===== src/rtl/mac_pkg.sv =====
// Shared definitions for the pipelined multiply-accumulate engine.
// Latency: n/a (types, constants and constant functions only).
// Backpressure: n/a.
//
// Contents: default widths, overflow-mode enum, and accumulator limit helpers.
package mac_pkg;

    localparam int IN_W_DEF  = 8;
    localparam int ACC_W_DEF = 26;
    localparam int CNT_W_DEF = 8;

    typedef enum logic {
        OVF_WRAP = 1'b0,
        OVF_SAT  = 1'b1
    } ovf_mode_e;

    // Maps the integer SAT parameter onto the overflow-mode enum.
    function automatic ovf_mode_e ovf_mode(input int sat);
        return (sat != 0) ? OVF_SAT : OVF_WRAP;
    endfunction

    // Largest signed value of a w-bit accumulator; callers truncate to w bits.
    function automatic logic [127:0] acc_max(input int w);
        return (128'd1 << (w - 1)) - 128'd1;
    endfunction

    // Smallest signed value of a w-bit accumulator; the low w bits of the
    // complement of max are exactly 1000...0.
    function automatic logic [127:0] acc_min(input int w);
        return ~acc_max(w);
    endfunction

endpackage


===== src/rtl/mac_sat_add.sv =====
// Signed ACC_W adder with overflow detect and optional clamp to max/min.
// Latency: combinational, zero cycles.
// Backpressure: none (pure function of its inputs).
//
// Ports:
//   a, b     signed addends (ACC_W)
//   sum      wrapped or clamped result (ACC_W), depending on SAT
//   ovf_hit  the true sum does not fit in ACC_W signed bits
module mac_sat_add
    import mac_pkg::*;
#(
    parameter int ACC_W = ACC_W_DEF,
    parameter int SAT   = 1
) (
    input  logic [ACC_W-1:0] a,
    input  logic [ACC_W-1:0] b,
    output logic [ACC_W-1:0] sum,
    output logic             ovf_hit
);

    localparam ovf_mode_e        MODE  = ovf_mode(SAT);
    localparam logic [ACC_W-1:0] MAX_V = ACC_W'(acc_max(ACC_W));
    localparam logic [ACC_W-1:0] MIN_V = ACC_W'(acc_min(ACC_W));

    logic [ACC_W:0] wide;

    always_comb begin
        wide    = {a[ACC_W-1], a} + {b[ACC_W-1], b};
        // The extra bit is the true sign; disagreement with the ACC_W sign
        // bit means the result left the representable range.
        ovf_hit = wide[ACC_W] ^ wide[ACC_W-1];
        sum     = wide[ACC_W-1:0];
        if ((MODE == OVF_SAT) && ovf_hit) begin
            sum = wide[ACC_W] ? MIN_V : MAX_V;
        end
    end

endmodule


===== src/rtl/mac_pipe.sv =====
// Two-stage signed multiply-accumulate with first/last framing, sticky overflow and term count.
// Latency: term captured at edge N+1 is in acc after edge N+2; res and res_vld follow the same edge.
// Backpressure: none; one term per cycle is always accepted.
//
// Ports:
//   clk, rst_n           clock (rising edge), asynchronous active-low reset
//   in_vld               operands valid; qualifies in_first / in_last
//   in_first, in_last    frame start / end markers
//   in1, in2             signed operands (IN_W)
//   acc                  running accumulator (ACC_W, signed)
//   res, res_vld         frame result (held) and its one-cycle update pulse
//   ovf                  sticky overflow of the current/last frame
//   cnt                  terms accumulated in the current frame (saturating)
module mac_pipe
    import mac_pkg::*;
#(
    parameter int IN_W  = IN_W_DEF,
    parameter int ACC_W = ACC_W_DEF,
    parameter int SAT   = 1,
    parameter int CNT_W = CNT_W_DEF
) (
    input  logic             clk,
    input  logic             rst_n,
    input  logic             in_vld,
    input  logic             in_first,
    input  logic             in_last,
    input  logic [IN_W-1:0]  in1,
    input  logic [IN_W-1:0]  in2,
    output logic [ACC_W-1:0] acc,
    output logic [ACC_W-1:0] res,
    output logic             res_vld,
    output logic             ovf,
    output logic [CNT_W-1:0] cnt
);

    localparam int PW = 2 * IN_W;

    generate
        if (ACC_W < PW) begin : g_width_check
            $error("mac_pipe: ACC_W must be at least 2*IN_W");
        end
    endgenerate

    // ---------------- stage 1: multiply ----------------
    logic signed [PW-1:0] a_ext;
    logic signed [PW-1:0] b_ext;
    logic signed [PW-1:0] prod_q;
    logic                 p_vld;
    logic                 p_first;
    logic                 p_last;

    // Widening first keeps the product exact at PW bits.
    assign a_ext = PW'($signed(in1));
    assign b_ext = PW'($signed(in2));

    always_ff @(posedge clk or negedge rst_n) begin
        if (!rst_n) begin
            prod_q  <= '0;
            p_vld   <= 1'b0;
            p_first <= 1'b0;
            p_last  <= 1'b0;
        end else begin
            p_vld   <= in_vld;
            // Markers on an idle beat are dropped here so stage 2 never sees them.
            p_first <= in_vld & in_first;
            p_last  <= in_vld & in_last;
            if (in_vld) begin
                prod_q <= a_ext * b_ext;
            end
        end
    end

    // ---------------- stage 2: accumulate ----------------
    logic signed [ACC_W-1:0] ext;
    logic        [ACC_W-1:0] sum_sat;
    logic                    ovf_hit;
    logic        [ACC_W-1:0] acc_nxt;

    assign ext = ACC_W'(prod_q);

    mac_sat_add #(
        .ACC_W (ACC_W),
        .SAT   (SAT)
    ) u_add (
        .a       (acc),
        .b       (ext),
        .sum     (sum_sat),
        .ovf_hit (ovf_hit)
    );

    // A first term restarts the frame; the product always fits so no clamp.
    always_comb begin
        acc_nxt = sum_sat;
        if (p_first) begin
            acc_nxt = ext;
        end
    end

    always_ff @(posedge clk or negedge rst_n) begin
        if (!rst_n) begin
            acc     <= '0;
            res     <= '0;
            res_vld <= 1'b0;
            ovf     <= 1'b0;
            cnt     <= '0;
        end else begin
            res_vld <= p_vld & p_last;
            if (p_vld) begin
                acc <= acc_nxt;
                if (p_first) begin
                    ovf <= 1'b0;
                    cnt <= CNT_W'(1);
                end else begin
                    ovf <= ovf | ovf_hit;
                    if (cnt != {CNT_W{1'b1}}) begin
                        cnt <= cnt + 1'b1;
                    end
                end
                if (p_last) begin
                    res <= acc_nxt;
                end
            end
        end
    end

endmodule

===== config.mk =====
export PLATFORM = ihp-sg13g2
export DESIGN_NAME = mac_pipe
export DESIGN_NICKNAME = d
export VERILOG_FILES = /design/src/rtl/mac_pkg.sv /design/src/rtl/mac_sat_add.sv /design/src/rtl/mac_pipe.sv
export SDC_FILE = /design/constraint.sdc
export NUM_CORES = 1
export LEC_CHECK = 0
export ABC_CLOCK_PERIOD_IN_PS = 5200
export BUFFER_PORTS_ARGS = -buffer_cell sg13g2_buf_2
export CAP_MARGIN = 20
export CELL_PAD_IN_SITES_DETAIL_PLACEMENT = 1
export CELL_PAD_IN_SITES_GLOBAL_PLACEMENT = 1
export CORE_MARGIN = 25
export CORE_UTILIZATION = 51
export DETAILED_ROUTE_END_ITERATION = 6
export HOLD_SLACK_MARGIN = 0.05
export PLACE_DENSITY = 0.95
export SLEW_MARGIN = 20
export SYNTH_ARGS = -nofsm -noshare
export SYNTH_HDL_FRONTEND = slang
export SYNTH_SLANG_ARGS = --single-unit

===== constraint.sdc =====
create_clock -name clk -period 5.2 [get_ports clk]
set_input_delay 1.04 -clock clk [delete_from_list [all_inputs] [get_ports clk]]
set_output_delay 1.04 -clock clk [all_outputs]
set_load 0.005 [all_outputs]

===== ihp-sg13g2_excerpts/config.mk =====
# From ihp-sg13g2/config.mk (excerpt)
# A value set with ?= is a default, which the design's own settings replace.
export DONT_USE_CELLS += \
sg13g2_lgcp_1 \
sg13g2_sighold \
sg13g2_slgcp_1 \
sg13g2_dfrbp_2
export MIN_ROUTING_LAYER    ?= Metal2
export MAX_ROUTING_LAYER    ?= Metal5

===== ihp-sg13g2_excerpts/tech.lef =====
# From ihp-sg13g2/lef/sg13g2_tech.lef (excerpt)
LAYER Metal1
  TYPE ROUTING ;
  DIRECTION HORIZONTAL ;
  PITCH 0.42 ;
  WIDTH 0.16 ;
END Metal1
LAYER Metal2
  TYPE ROUTING ;
  DIRECTION VERTICAL ;
  PITCH 0.48 ;
  WIDTH 0.20 ;
END Metal2
LAYER Metal3
  TYPE ROUTING ;
  DIRECTION HORIZONTAL ;
  PITCH 0.42 ;
  WIDTH 0.20 ;
END Metal3
LAYER Metal4
  TYPE ROUTING ;
  DIRECTION VERTICAL ;
  PITCH 0.48 ;
  WIDTH 0.20 ;
END Metal4
LAYER Metal5
  TYPE ROUTING ;
  DIRECTION HORIZONTAL ;
  PITCH 0.42 ;
  WIDTH 0.20 ;
END Metal5
# From ihp-sg13g2/lef/sg13g2_stdcell.lef (excerpt)
SITE CoreSite
  CLASS CORE ;
  SIZE 0.48 BY 3.78 ;
END CoreSite

===== ihp-sg13g2_excerpts/setRC.tcl =====
# From ihp-sg13g2/setRC.tcl (excerpt)
# kohm/um and pF/um, for estimates until the routed wires are extracted.
set_layer_rc -layer Metal2 -resistance 2.53519E-03 -capacitance 1.69121E-04
set_layer_rc -layer Metal3 -resistance 1.54329E-03 -capacitance 1.82832E-04
set_layer_rc -layer Metal4 -resistance 6.31424E-04 -capacitance 1.66454E-04
set_layer_rc -layer Metal5 -resistance 6.84051E-04 -capacitance 8.57431E-05
set_wire_rc -signal -resistance 2.07259E-03 -capacitance 1.73072E-04
set_wire_rc -clock -resistance 2.48603E-03 -capacitance 1.44812E-04

===== ihp-sg13g2_excerpts/cells.lib =====
/* Excerpt of the cell library that the flow read, with its values unchanged. Cells: for some kinds
   of gate, the type with the most total area after synthesis of the first run. It also covers part
   of the worst setup path after layout of the first run. Delay tables are given for some arcs of
   that path. Other cells, attributes and tables are omitted. */
/* ihp-sg13g2/lib/sg13g2_stdcell_typ_1p20V_25C.lib */
library (sg13g2_stdcell_typ_1p20V_25C) {
  delay_model : table_lookup;
  capacitive_load_unit (1,pf);
  leakage_power_unit : "1pW";
  time_unit : "1ns";
  voltage_unit : "1V";
  nom_temperature : 25;
  nom_voltage : 1.2;
  operating_conditions (sg13g2_stdcell_typ_1p20V_25C) {
    process : 1;
    temperature : 25;
    voltage : 1.2;
  }
  lu_table_template (TIMING_DELAY_7x7ds1) {
    variable_1 : input_net_transition;
    variable_2 : total_output_net_capacitance;
  }
  cell (sg13g2_a21oi_1) {
    area : 9.072;
    cell_leakage_power : 114.477;
    pin (Y) {
      direction : "output";
      function : "!((A1*A2)+B1)";
    }
    pin (A1) {
      direction : "input";
      capacitance : 0.00301392;
    }
    pin (A2) {
      direction : "input";
      capacitance : 0.00304949;
    }
    pin (B1) {
      direction : "input";
      capacitance : 0.00287829;
    }
  }
  cell (sg13g2_and2_1) {
    area : 9.072;
    pin (X) {
      direction : "output";
      function : "(A*B)";
      timing () {
        related_pin : "A";
        timing_sense : positive_unate;
        timing_type : combinational;
        cell_rise (TIMING_DELAY_7x7ds1) {
          index_1 ("0.0186, 0.0966, 0.174, 0.3294, 0.6408, 1.263, 2.5074");
          index_2 ("0.001, 0.0234, 0.039, 0.0648, 0.108, 0.18, 0.3");
          values ( \
            "0.0662975, 0.135082, 0.178785, 0.250414, 0.370133, 0.569514, 0.901405", \
            "0.0984872, 0.168245, 0.211872, 0.283658, 0.403311, 0.603293, 0.934841", \
            "0.119611, 0.190195, 0.234048, 0.305842, 0.425474, 0.624939, 0.957404", \
            "0.149466, 0.222967, 0.266575, 0.337999, 0.457728, 0.657588, 0.989787", \
            "0.189275, 0.270038, 0.31354, 0.384691, 0.503639, 0.703789, 1.03538", \
            "0.24278, 0.336912, 0.380839, 0.4522, 0.570777, 0.769751, 1.10164", \
            "0.314294, 0.430414, 0.478318, 0.550556, 0.670703, 0.870141, 1.2022" \
          );
        }
      }
    }
    pin (A) {
      direction : "input";
      capacitance : 0.00254256;
    }
    pin (B) {
      direction : "input";
      capacitance : 0.00253612;
    }
  }
  cell (sg13g2_dfrbpq_1) {
    area : 48.9888;
    cell_leakage_power : 510.516;
    pin (Q) {
      direction : "output";
      function : "IQ";
    }
    pin (CLK) {
      direction : "input";
      capacitance : 0.00276968;
    }
    pin (D) {
      direction : "input";
      capacitance : 0.00141962;
    }
    pin (RESET_B) {
      direction : "input";
      capacitance : 0.00508666;
    }
    ff (IQ,IQN) {
      clear : "RESET_B'";
      clocked_on : "CLK";
      next_state : "D";
    }
  }
  cell (sg13g2_nand2_1) {
    area : 7.2576;
    cell_leakage_power : 81.2456;
    pin (Y) {
      direction : "output";
      function : "!(A*B)";
    }
    pin (A) {
      direction : "input";
      capacitance : 0.00288593;
    }
    pin (B) {
      direction : "input";
      capacitance : 0.00297812;
    }
  }
  cell (sg13g2_nor2b_1) {
    area : 9.072;
    pin (Y) {
      direction : "output";
      function : "!(A+!B_N)";
      timing () {
        related_pin : "B_N";
        timing_sense : positive_unate;
        timing_type : combinational;
        cell_rise (TIMING_DELAY_7x7ds1) {
          index_1 ("0.0186, 0.0966, 0.174, 0.3294, 0.6408, 1.263, 2.5074");
          index_2 ("0.001, 0.0234, 0.039, 0.0648, 0.108, 0.18, 0.3");
          values ( \
            "0.0718906, 0.203199, 0.292994, 0.441362, 0.689935, 1.10338, 1.79305", \
            "0.105429, 0.236985, 0.327056, 0.475574, 0.724119, 1.13847, 1.82787", \
            "0.126989, 0.258726, 0.348764, 0.49739, 0.746092, 1.15988, 1.85035", \
            "0.15766, 0.290193, 0.380441, 0.529099, 0.777586, 1.19165, 1.88131", \
            "0.199678, 0.335331, 0.425212, 0.574097, 0.822785, 1.23694, 1.92687", \
            "0.257633, 0.399417, 0.489182, 0.638048, 0.887326, 1.3009, 1.99071", \
            "0.33249, 0.488753, 0.578974, 0.728364, 0.977157, 1.39116, 2.08124" \
          );
        }
      }
    }
    pin (A) {
      direction : "input";
      capacitance : 0.00292348;
    }
    pin (B_N) {
      direction : "input";
      capacitance : 0.00226593;
    }
  }
  cell (sg13g2_o21ai_1) {
    area : 9.072;
    cell_leakage_power : 126.64;
    pin (Y) {
      direction : "output";
      function : "!((A1+A2)*B1)";
    }
    pin (A1) {
      direction : "input";
      capacitance : 0.00337155;
    }
    pin (A2) {
      direction : "input";
      capacitance : 0.0033406;
    }
    pin (B1) {
      direction : "input";
      capacitance : 0.00320963;
    }
  }
  cell (sg13g2_xnor2_1) {
    area : 14.5152;
    cell_leakage_power : 194.767;
    pin (Y) {
      direction : "output";
      function : "!(A^B)";
    }
    pin (A) {
      direction : "input";
      capacitance : 0.00562179;
    }
    pin (B) {
      direction : "input";
      capacitance : 0.00508831;
    }
  }
}

Cells and area after synthesis of the first run, for the excerpt's cell types --
Instances and area:
- dfrbpq_1 | number 81, area 3968.1 µm²
- xnor2_1 | number 96, area 1393.5 µm²
- o21ai_1 | number 144, area 1306.4 µm²
- nand2_1 | number 147, area 1066.9 µm²
- a21oi_1 | number 97, area 880.0 µm²
- and2_1 | number 30, area 272.2 µm²
- nor2b_1 | number 27, area 244.9 µm²
- other types (28) | number 542, area 5294.8 µm²
- total | number 1164, area 14426.7 µm²

Worst setup path after layout of the first run, arc by arc --
Extracted parasitics: loads include the wires, and delays are computed at the effective capacitance, not at the whole load.
Launch: kind register to register, clock arrival at the launching flip-flop 0.3017 ns
Arc by arc:
- dfrbpq_1 | pins CLK to Q, edges rise to fall, input wire delay 0.0000 ns, input slew 0.0320 ns, fanout 5, output load 0.0275 pF, cell delay 0.2244 ns, output arrival 0.5262 ns
- a22oi_1 | pins A2 to Y, edges fall to rise, input wire delay 0.0002 ns, input slew 0.0898 ns, fanout 2, output load 0.0096 pF, cell delay 0.1406 ns, output arrival 0.6670 ns
- nor3_1 | pins B to Y, edges rise to fall, input wire delay 0.0001 ns, input slew 0.1188 ns, fanout 3, output load 0.0190 pF, cell delay 0.1188 ns, output arrival 0.7859 ns
- nor3_2 | pins C to Y, edges fall to rise, input wire delay 0.0003 ns, input slew 0.0863 ns, fanout 4, output load 0.0205 pF, cell delay 0.1568 ns, output arrival 0.9430 ns
- a21oi_2 | pins B1 to Y, edges rise to fall, input wire delay 0.0002 ns, input slew 0.1632 ns, fanout 5, output load 0.0286 pF, cell delay 0.1089 ns, output arrival 1.0522 ns
- a21oi_1 | pins A1 to Y, edges fall to rise, input wire delay 0.0005 ns, input slew 0.1042 ns, fanout 3, output load 0.0145 pF, cell delay 0.1585 ns, output arrival 1.2111 ns
- nor2b_1 | pins B_N to Y, edges rise to rise, input wire delay 0.0001 ns, input slew 0.1441 ns, fanout 1, output load 0.0075 pF, cell delay 0.1568 ns, output arrival 1.3681 ns
- a21oi_2 | pins B1 to Y, edges rise to fall, input wire delay 0.0000 ns, input slew 0.0886 ns, fanout 4, output load 0.0354 pF, cell delay 0.0951 ns, output arrival 1.4633 ns
- o21ai_1 | pins A1 to Y, edges fall to rise, input wire delay 0.0012 ns, input slew 0.1229 ns, fanout 3, output load 0.0205 pF, cell delay 0.2443 ns, output arrival 1.7087 ns
- nand2b_1 | pins A_N to Y, edges rise to rise, input wire delay 0.0003 ns, input slew 0.2326 ns, fanout 1, output load 0.0125 pF, cell delay 0.1521 ns, output arrival 1.8611 ns
- a221oi_1 | pins A1 to Y, edges rise to fall, input wire delay 0.0003 ns, input slew 0.0678 ns, fanout 2, output load 0.0085 pF, cell delay 0.1089 ns, output arrival 1.9703 ns
- nor3_1 | pins A to Y, edges fall to rise, input wire delay 0.0001 ns, input slew 0.1061 ns, fanout 7, output load 0.0440 pF, cell delay 0.4857 ns, output arrival 2.4561 ns
- buf_1 | pins A to X, edges rise to rise, input wire delay 0.0005 ns, input slew 0.5655 ns, fanout 8, output load 0.0399 pF, cell delay 0.2831 ns, output arrival 2.7397 ns
- buf_1 | pins A to X, edges rise to rise, input wire delay 0.0008 ns, input slew 0.1700 ns, fanout 8, output load 0.0386 pF, cell delay 0.2118 ns, output arrival 2.9523 ns
- buf_1 | pins A to X, edges rise to rise, input wire delay 0.0008 ns, input slew 0.1632 ns, fanout 8, output load 0.0394 pF, cell delay 0.2119 ns, output arrival 3.1651 ns
- buf_1 | pins A to X, edges rise to rise, input wire delay 0.0006 ns, input slew 0.1660 ns, fanout 8, output load 0.0384 pF, cell delay 0.2101 ns, output arrival 3.3758 ns
- nor3_1 | pins B to Y, edges rise to fall, input wire delay 0.0008 ns, input slew 0.1624 ns, fanout 1, output load 0.0066 pF, cell delay 0.0900 ns, output arrival 3.4666 ns
- o21ai_1 | pins A2 to Y, edges fall to rise, input wire delay 0.0001 ns, input slew 0.0578 ns, fanout 1, output load 0.0044 pF, cell delay 0.0975 ns, output arrival 3.5642 ns
- and2_1 | pins A to X, edges rise to rise, input wire delay 0.0000 ns, input slew 0.0910 ns, fanout 2, output load 0.0149 pF, cell delay 0.1392 ns, output arrival 3.7035 ns
- a21oi_1 | pins A2 to Y, edges rise to fall, input wire delay 0.0002 ns, input slew 0.0720 ns, fanout 1, output load 0.0110 pF, cell delay 0.1084 ns, output arrival 3.8122 ns
At the end point: arrival time 3.8123 ns, data required time 5.3619 ns, slack 1.5496 ns

==> results of run 1 <==
[path summary, 6_finish.rpt]
path / slack [ns] / startpoint / endpoint / cells after the start
max in group asynchronous: 3.23 / rst_n / res[20] / 5
hold / removal: 0.29 / res[9] / res[9] / 2
setup / recovery: 1.55 / acc[1] / acc[12] / 19
hold reg to reg: 0.29 / res[9] / res[9] / 2
setup reg to reg: 1.55 / acc[1] / acc[12] / 19
min in group asynchronous: 0.97 / rst_n / cnt[1] / 1
[cells by family (layout without fill, tap and decap cells)]
kind of cell,count (synthesis),in the layout
simple gates,468,468
compound gates,322,322
buf+inv,146,246
xor+xnor,128,128
flops,81,81
mux,19,19
[registers in the layout, summed over array words and instances (netlist names)]
name and cells:
acc 26, res 26, prod_q 16, cnt 8, ovf 1, p_first 1, p_last 1, p_vld 1
res_vld 1
[area by class of cell]
class | instances | area share [%]
clock buffer | 17 | 4.77
timing repair buffer | 164 | 8.53
multi-input combinational | 937 | 59.2
sequential | 81 | 25.3
clock inverter | 15 | 0.520
inverter | 50 | 1.74
[synth_stat cells (4+ instances only)]
cell type,number,area (µm²)
buf_2,22,200
a21oi_1,97,880
nand2b_1,34,308
or3_1,4,50.8
nand4_1,14,152
o21ai_1,144,1310
and2_1,30,272
mux2_1,19,345
nand2_1,147,1070
nor4_1,4,43.5
nand3_1,37,336
buf_4,4,58.1
xor2_1,32,464
buf_1,62,450
and3_1,6,76.2
nand3b_1,5,63.5
or2_1,19,172
a21oi_2,4,58.1
buf_8,8,189
a21o_1,27,343
a22oi_1,37,401
nor3_1,32,290
inv_1,49,267
dfrbpq_1,81,3970
nor2_1,101,733
nor2b_1,27,245
a221oi_1,13,189
xnor2_1,96,1390
[per-layer routing]
layer	vias to the layer above	part of all wire (%)
Metal5	-	0
Metal4	0	5.8
Metal1	4179	-
Metal2	4203	55
Metal3	351	39
[power breakdown]
group / switching, mW / internal (mW)
combinational: 1.01 / 0.748
sequential: 0.202 / 1.18
clock: 0.225 / 0.469
total: 1.44 / 2.40
[layout by cell type, fill, tap and decap left out, types with 16 or more instances in the layout]
| cell | n |
|---|---|
| buf_16 | 16 |
| a21oi_1 | 97 |
| or2_1 | 19 |
| a22oi_1 | 37 |
| nor2b_1 | 27 |
| a21o_1 | 27 |
| buf_2 | 82 |
| xnor2_1 | 96 |
| nor3_1 | 32 |
| nand3_1 | 37 |
| o21ai_1 | 144 |
| xor2_1 | 32 |
| mux2_1 | 19 |
| buf_1 | 82 |
| nand2_1 | 147 |
| dfrbpq_1 | 81 |
| and2_1 | 30 |
| nor2_1 | 101 |
| nand2b_1 | 34 |
| inv_1 | 64 |
[tightest hold or removal path, cell delays in order, from the launching register on]
cell      delay (ns)
dfrbpq_1        0.18
nand2_1         0.04
o21ai_1         0.04
[metrics by stage]
stage	power [mW]	worst slack (ns)	instances	hold slack, ns	util [%]
after detailed placement	3.06	1.27	1232	0.283	53.4
after CTS	3.83	1.59	1264	0.294	56.4
after global placement	2.95	1.43	1232	0.271	53.4
final	3.84	1.55	1264	0.295	56.4
after floorplan	2.57	1.96	1164	0.270	-
after global routing	4.07	1.30	1264	0.309	56.4
==> run metrics, run 1 <==
Vias=8733; GP Congestion=about 0.54; Mapped Area=about 14000 µm²; Register Area=approximately 4000 µm²; Post-Syn Instances=1164; GRT Metal3 Usage=13.8%; Metal4 Wirelength=2150 µm; Fin Setup TNS=0 ns; Most used DFF post-synth=dfrbpq_1; CP max stage cell=nor3_1; Worst-path clk slew=around 0.030 ns; Worst-Skew Late Latency=approximately 0.31 ns; Detailed Routing Iterations Pass 1=5; failing checks=max-fanout violations; max-fanout violation count=1; share of layout cells above drive strength 1=about 8.8%; largest family of logic cells by synthesized area=simple AND/OR/NAND/NOR gates; Max VDD drop=roughly 8.1 mV; gr ovfl total=0; Bufs on Longest Clock Path=2; syn nets=about 1200; Worst setup EP type=flip-flop; Buf/Inv on CP=4; drt drc=0; Final Skew=approximately 0.018 ns; Pwr per Cell Area=between 200 and 250 nW/µm²; Max-Cap Viols=0; Post-DP HPWL=between 20000 and 30000 µm; Final Max Slew Viols=0; Wirelength per Cell=29.4 µm; cts repair resizes=0; headroom to the max-slew limit=just under 80%; final hold vios=0; xor/xnor share of the synthesized area=~13%; number of diodes=0; die width=~220 µm; CP max stage delay=roughly 0.49 ns; fin crit period=3.65 ns; Die Ht=roughly 220 µm; Slew @ Worst Pin=0.566 ns; worst hold path type=reg2reg; Design Area, Final=roughly 16000 µm²; critical path's most frequent cell=buf_1; Compound-Gate Fraction of Synth Area=between 20% and 30%; # H-tree levels=4; largest net degree at the start of global routing=17; Initial DRC Count=680; TritonCTS clock tree=built; CP Class=reg2reg; Total GRT Usage=about a tenth; Seq/Total Area, Yosys=~28%; Post CTS Setup Buffer Count=0; RSZ-0062 raised after global routing=false; clock tree sinks=81; Rows=44; syn_area_per_cell=12.4 µm²; Distinct cells, synth=35; Die ar.=about 48000 µm²; kind of cell adding the most delay to the critical path=simple AND/OR/NAND/NOR gates; Tap Count=0; Starting Density=about 52%; setup violators final=0; static leakage=697 nW; simple-gate share of the synthesized area=27.1%; Synth-to-Final Area Change=8.83%; grt peak-use layer=Metal2; area of the multi-input gates=a little over 9000 µm²; grt Metal4 use=less than 1%; Ys Warns=1; GR Util Metal2=about 29%; CTS root buf=buf_8; CORE AREA=27900 µm²; first-pass GRT wire length=around 60000 µm; Post-CTS Hold Fix Bufs=0; Layout Nets=~1300; Cell Chain, Critical Path=a22oi_1, nor3_1, nor3_2, a21oi_2, a21oi_1, nor2b_1, a21oi_2, o21ai_1, nand2b_1, a221oi_1, nor3_1, buf_1, buf_1, buf_1, buf_1, nor3_1, o21ai_1, and2_1, a21oi_1; DR WL Metal3=about 14000 µm; mux cell area share after synthesis=about 2.4%; vias in the first global route=~8600; drt via density=~6.9; antenna violations before repair=0; placed cell area=about 15000 µm²; Routed Wire Length=37100 µm; Fillers=a little over 2000; outcome=complete, but fails checks; CP startpoint kind=flip-flop; Metal2 WL=slightly above 20000 µm; Seq cells post-synth=81; Worst EP arrival=about 3.8 ns; Boundary Pins=83; PortBufs=82; final period utilization=between 70% and 80%; achievable frequency=274 MHz; crit path max fanout=8; worst path required time=~5.4 ns; number of buffers created by CTS=17; DRT antenna net count=0
Note: power is estimated with default switching activity, not from simulation.
==> run 2: changes to the inputs <==
Settings changed: ABC_CLOCK_PERIOD_IN_PS 5200 to 3400, CORE_UTILIZATION 51 to 47, PLACE_DENSITY 0.95 to 0.92.
Clock period 5.2 ns to 3.4 ns, I/O delays scaled along.
==> run metrics, run 2 (synthesized netlist as in run 1, its figures left out) <==
outcome=complete, but fails checks; failing checks=max-fanout violations; Synth-to-Final Area Change=10.2%; DRT antenna net count=0 (unchanged); crit path max fanout=8 (unchanged); Post-DP HPWL=27000 µm (-1.8%); Final Max Slew Viols=0 (unchanged); vias in the first global route=8602 (+0.17%); Worst-path clk slew=0.03 ns (about the same); headroom to the max-slew limit=82.0% (+4.6 points); Total GRT Usage=9.51% (-0.75 points); worst r2r src=acc[1]; Register Area=3970 µm² (unchanged); max-fanout violation count=1 (unchanged); number of buffers created by CTS=17 (unchanged); antenna violations before repair=0 (unchanged); Pwr per Cell Area=373 nW/µm² (+53%); final hold vios=0 (unchanged); Wirelength per Cell=28.7 µm (-2.3%); Die Ht=225 µm (+3.2%); share of layout cells above drive strength 1=9.18% (+0.39 points); Starting Density=48.5% (-3.2 points); setup violators final=0 (unchanged); drt via density=6.71 (-2.8%); Detailed Routing Iterations Pass 1=5 (unchanged); # H-tree levels=4 (unchanged); die width=225 µm (+3.2%); Tap Count=0 (unchanged); Bufs on Longest Clock Path=2 (unchanged); Fin Setup TNS=0 ns (unchanged); static leakage=797 nW (+14%); commonest non-fill, non-tap cells in the layout=147 x nand2_1, 144 x o21ai_1, 101 x nor2_1; Hold Crit Start=res[9]; fin crit period=3.16 ns (-0.486 ns); clock tree sinks=81 (unchanged); CP Class=reg2reg; CP startpoint kind=flip-flop; area of the multi-input gates=9300 µm² (about the same); number of diodes=0 (unchanged); Initial DRC Count=526 (-23%); gr ovfl total=0 (unchanged); Worst setup EP type=flip-flop; Die ar.=50700 µm² (+6.5%); Fillers=2238 (+9.3%); final period utilization=93.1% (+23 points); first-pass GRT wire length=58000 µm (-1.5%); crit path from=acc[1]; Routed Wire Length=36900 µm (-0.59%); worst path required time=3.57 ns (-1.79 ns); drt drc=0 (unchanged); commonest non-fill, non-tap cell in the layout=nand2_1; Slew @ Worst Pin=0.451 ns (-0.115 ns); Worst-Skew Late Latency=0.30 ns (about the same); largest net degree at the start of global routing=17 (unchanged); largest registers=acc (26), res (26), prod_q (16); Final Skew=0.00451 ns (-0.0133 ns); CORE AREA=29700 µm² (+6.7%); Layout Nets=1294 (+1.7%); Max-Cap Viols=0 (unchanged); Boundary Pins=83 (unchanged); PortBufs=82 (unchanged); TritonCTS clock tree=built; Vias=8635 (-1.1%); achievable frequency=316 MHz (+15%); GP Congestion=0.531 (-1.4%); Max VDD drop=5.72 mV (-29%); worst hold path type=reg2reg; Rows=45 (+2.3%); fin util=53.5% (-2.9 points); CTS root buf=buf_8; Worst EP arrival=3.33 ns (-0.48 ns)
[run 2: changes by cell type in the layout (fill, tap and decap cells not counted)]
cell    before  now
buf_1       82   99
buf_2       82   86
and4_1       1    0
and4_2       0    1
buf_8        1    2
nor3_1      32   31
nor3_2       1    2
[run 2: power by group]
group,internal (mW),switching (mW)
Sequential,1.81,0.307
Clock,0.717,0.341
Combinational,1.19,1.57
[run 2: final cells by class]
type | instances | area share [%]
Multi-Input combinational cell | 937 | 58.5
Clock inverter | 15 | 0.514
Timing Repair Buffer | 186 | 9.58
Clock buffer | 17 | 4.71
Sequential cell | 81 | 25.0
Inverter | 50 | 1.72
[run 2: per-layer routing]
layer	wire length, µm	GRT usage, %	vias up
Metal1	-	-	4224
Metal3	14600	13.2	315
Metal2	20400	25.9	4092
Metal4	1910	0.429	4
Metal5	23	0	-
[run 2: critical path, stage by stage, from the launching register on]
cell      delay, ns
dfrbpq_1       0.24
a22oi_1        0.18
nor3_2         0.10
o21ai_1        0.13
a21oi_2        0.17
a21oi_1        0.17
nand2b_1       0.13
a21oi_2        0.12
o21ai_1        0.25
nand2b_1       0.13
a221oi_1       0.10
nor3_1         0.40
buf_1          0.28
buf_1          0.23
nor3_1         0.08
o21ai_1        0.10
and2_1         0.15
a21oi_1        0.08
[run 2: metrics by stage]
stage	instances	setup slack, ns	total power, mW	instance area (µm²)	hold slack [ns]
final	1286	0.236	5.93	15900	0.283
after global routing	1286	-0.00415	6.31	15900	0.305
after CTS	1281	0.219	5.87	15800	0.288
after detailed placement	1249	-0.0106	4.68	15000	0.276
after global placement	1249	0.201	4.55	15000	0.272
after floorplan	1164	0.517	3.92	14400	0.270
[run 2: what timing repair did]
| item | 4_1_cts | 5_1_grt |
|---|---|---|
| endpoints found under the hold margin | 0 | 0 |
| endpoints found under the setup margin | 0 | 19 |
| resized for setup | 0 | 2 |
| setup buffers | 0 | 5 |
| hold buffers | 0 | 0 |
[run 2: final timing paths]
path                            to  slack, ns  cells after the start
min in group asynchronous   res[2]       0.59                      1
hold reg to reg             res[9]       0.28                      2
setup / recovery            acc[9]       0.24                     17
setup reg to reg            acc[9]       0.24                     17
hold / removal              res[9]       0.28                      2
max in group asynchronous  res[19]       2.02                      4
==> run 3: changes to the inputs <==
Settings changed: RECOVER_POWER set to 100.
==> run metrics, run 3 (synthesized netlist as in run 1, its figures left out) <==
Cell Int Power=3.66 mW (-1.6%); worst hold path type=reg2reg; headroom to the max-slew limit=81.9% (-0.16 points); Worst-Skew Late Latency=0.30 ns (about the same); outcome=complete, but fails checks; gr ovfl total=0 (unchanged); Flop pwr share=36.0% (+0.3 points); CTS root buf=buf_8; Layout Nets=1294 (unchanged); Final Skew=0.00407 ns (-0.000439 ns); Vias=8646 (+0.13%); Final Max Slew Viols=0 (unchanged); DRT antenna net count=0 (unchanged); CORE AREA=29700 µm² (unchanged); worst path required time=3.55 ns (-0.02 ns); Bufs on Longest Clock Path=2 (unchanged); final hold vios=0 (unchanged); drt drc=0 (unchanged); Starting Density=48.5% (unchanged); largest registers=acc (26), res (26), prod_q (16); Total GRT Usage=9.51% (unchanged); clock tree sinks=81 (unchanged); share of layout cells above drive strength 1=3.89% (-5.3 points); Max VDD drop=5.72 mV (-0.13%); CP Class=reg2reg; Tap Count=0 (unchanged); Worst setup EP type=flip-flop; Synth-to-Final Area Change=9.31%; Detailed Routing Iterations Pass 1=5 (unchanged); TritonCTS clock tree=built; CP startpoint kind=flip-flop; Slew @ Worst Pin=0.455 ns (+0.00398 ns); PortBufs=82 (unchanged); number of diodes=0 (unchanged); final period utilization=93.9% (+0.83 points); Initial DRC Count=472 (-10%); commonest non-fill, non-tap cell in the layout=buf_1; Final WS setup=0.208 ns (-0.0281 ns); setup violators final=0 (unchanged); static leakage=797 nW (about the same); Logic pwr share=46.0% (-0.5 points); Pwr Total=5.87 mW (-1.0%); Worst EP arrival=3.35 ns (+0.02 ns); fin crit period=3.19 ns (+0.0281 ns); Die ar.=50700 µm² (unchanged); antenna violations before repair=0 (unchanged); P_sw=2.21 mW (about the same); drt via density=6.72 (+0.13%); largest net degree at the start of global routing=17 (unchanged); GP Congestion=0.531 (unchanged); Post-DP HPWL=27000 µm (unchanged); Die Ht=225 µm (unchanged); Max-Cap Viols=0 (unchanged); Pwr per Cell Area=372 nW/µm² (-0.25%); failing checks=max-fanout violations; max-fanout violation count=1 (unchanged); vias in the first global route=8602 (unchanged); switching part of the total power=37.7% (+0.35 points); Hold Slack=0.283 ns (+0.000257 ns); DR top layer=Metal5; Metal2 WL=20200 µm (-0.58%); Post-CTS Hold Fix Bufs=0 (unchanged); commonest non-fill, non-tap cells in the layout=166 x buf_1, 147 x nand2_1, 144 x o21ai_1; worst slack, placed=-0.0106 ns (unchanged); Routed Wire Length=36800 µm (-0.31%); die width=225 µm (unchanged); Fillers=2265 (+1.2%); crit path max fanout=8 (unchanged); number of buffers created by CTS=17 (unchanged); Metal4 Wirelength=2000 µm (+4.8%); Rows=45 (unchanged); # H-tree levels=4 (unchanged); Fin Setup TNS=0 ns (unchanged); Worst-path clk slew=0.03 ns (about the same); Wirelength per Cell=28.6 µm (-0.31%); achievable frequency=313 MHz (-0.88%); clock power share=18.0% (+0.2 points); Boundary Pins=83 (unchanged); first-pass GRT wire length=58000 µm (unchanged); fin util=53.1% (-0.42 points); DR WL Metal3=14500 µm (-0.75%)
-- run 3: changes by cell type in the layout (fill, tap and decap cells not counted) --
cell | previous run | this run
buf_1 | 99 | 166
buf_2 | 86 | 19
and4_1 | 0 | 1
and4_2 | 1 | 0
-- run 3: worst paths after layout --
path,startpoint,endpoint,slack [ns],cells after the start
min reg2reg,res[9],res[9],0.28,2
max reg2reg,acc[1],res[10],0.21,16
min,res[9],res[9],0.28,2
max,acc[1],res[10],0.21,16
min in group asynchronous,rst_n,res[2],0.64,1
max in group asynchronous,rst_n,res[19],1.97,4
-- run 3: critical path, stage by stage (launching register included) --
cell	delay, ns
dfrbpq_1	0.26
a22oi_1	0.16
nor3_2	0.17
o21ai_1	0.11
a21oi_2	0.20
a21oi_1	0.17
nand2b_1	0.15
a21oi_2	0.15
o21ai_1	0.19
nand2b_1	0.14
a221oi_1	0.21
a21o_1	0.24
and4_1	0.32
nor2_1	0.16
a22oi_1	0.11
nand3_1	0.17
o21ai_1	0.14
-- run 3: stage by stage --
step | instance area (µm²) | cells
floorplan | 14400 | 1164
global placement | 15000 | 1249
detailed placement | 15000 | 1249
CTS | 15800 | 1281
global route | 15800 | 1286
finish | 15800 | 1286
-- run 3: cell type report --
class | instances | area (µm²) | area share (%)
Clock buffer | 17 | 749 | 4.75
Clock inverter | 15 | 81.6 | 0.518
Inverter | 50 | 274 | 1.74
Multi-Input combinational cell | 937 | 9300 | 59.0
Sequential cell | 81 | 3970 | 25.2
Timing Repair Buffer | 186 | 1400 | 8.88
-- run 3: power by group through the flow --
stage                     clock (mW)  combinational (mW)  sequential (mW)
after detailed placement           0                2.58             2.10
after CTS                       1.07                2.69             2.11
after global placement             0                2.47             2.08
after floorplan                    0                1.98             1.95
after global routing            1.10                3.00             2.15
final                           1.06                2.70             2.11
-- run 3: metal layers --
layer | global-route usage (%) | vias up
Metal3 | 13.2 | 287
Metal4 | 0.429 | 7
Metal1 | - | 4228
Metal5 | 0 | -
Metal2 | 25.9 | 4124
-- run 3: repair_timing --
action	CTS	global route
endpoints found under the hold margin	0	0
setup endpoints to repair	0	19
setup buffers	0	5
gates resized for setup	0	2
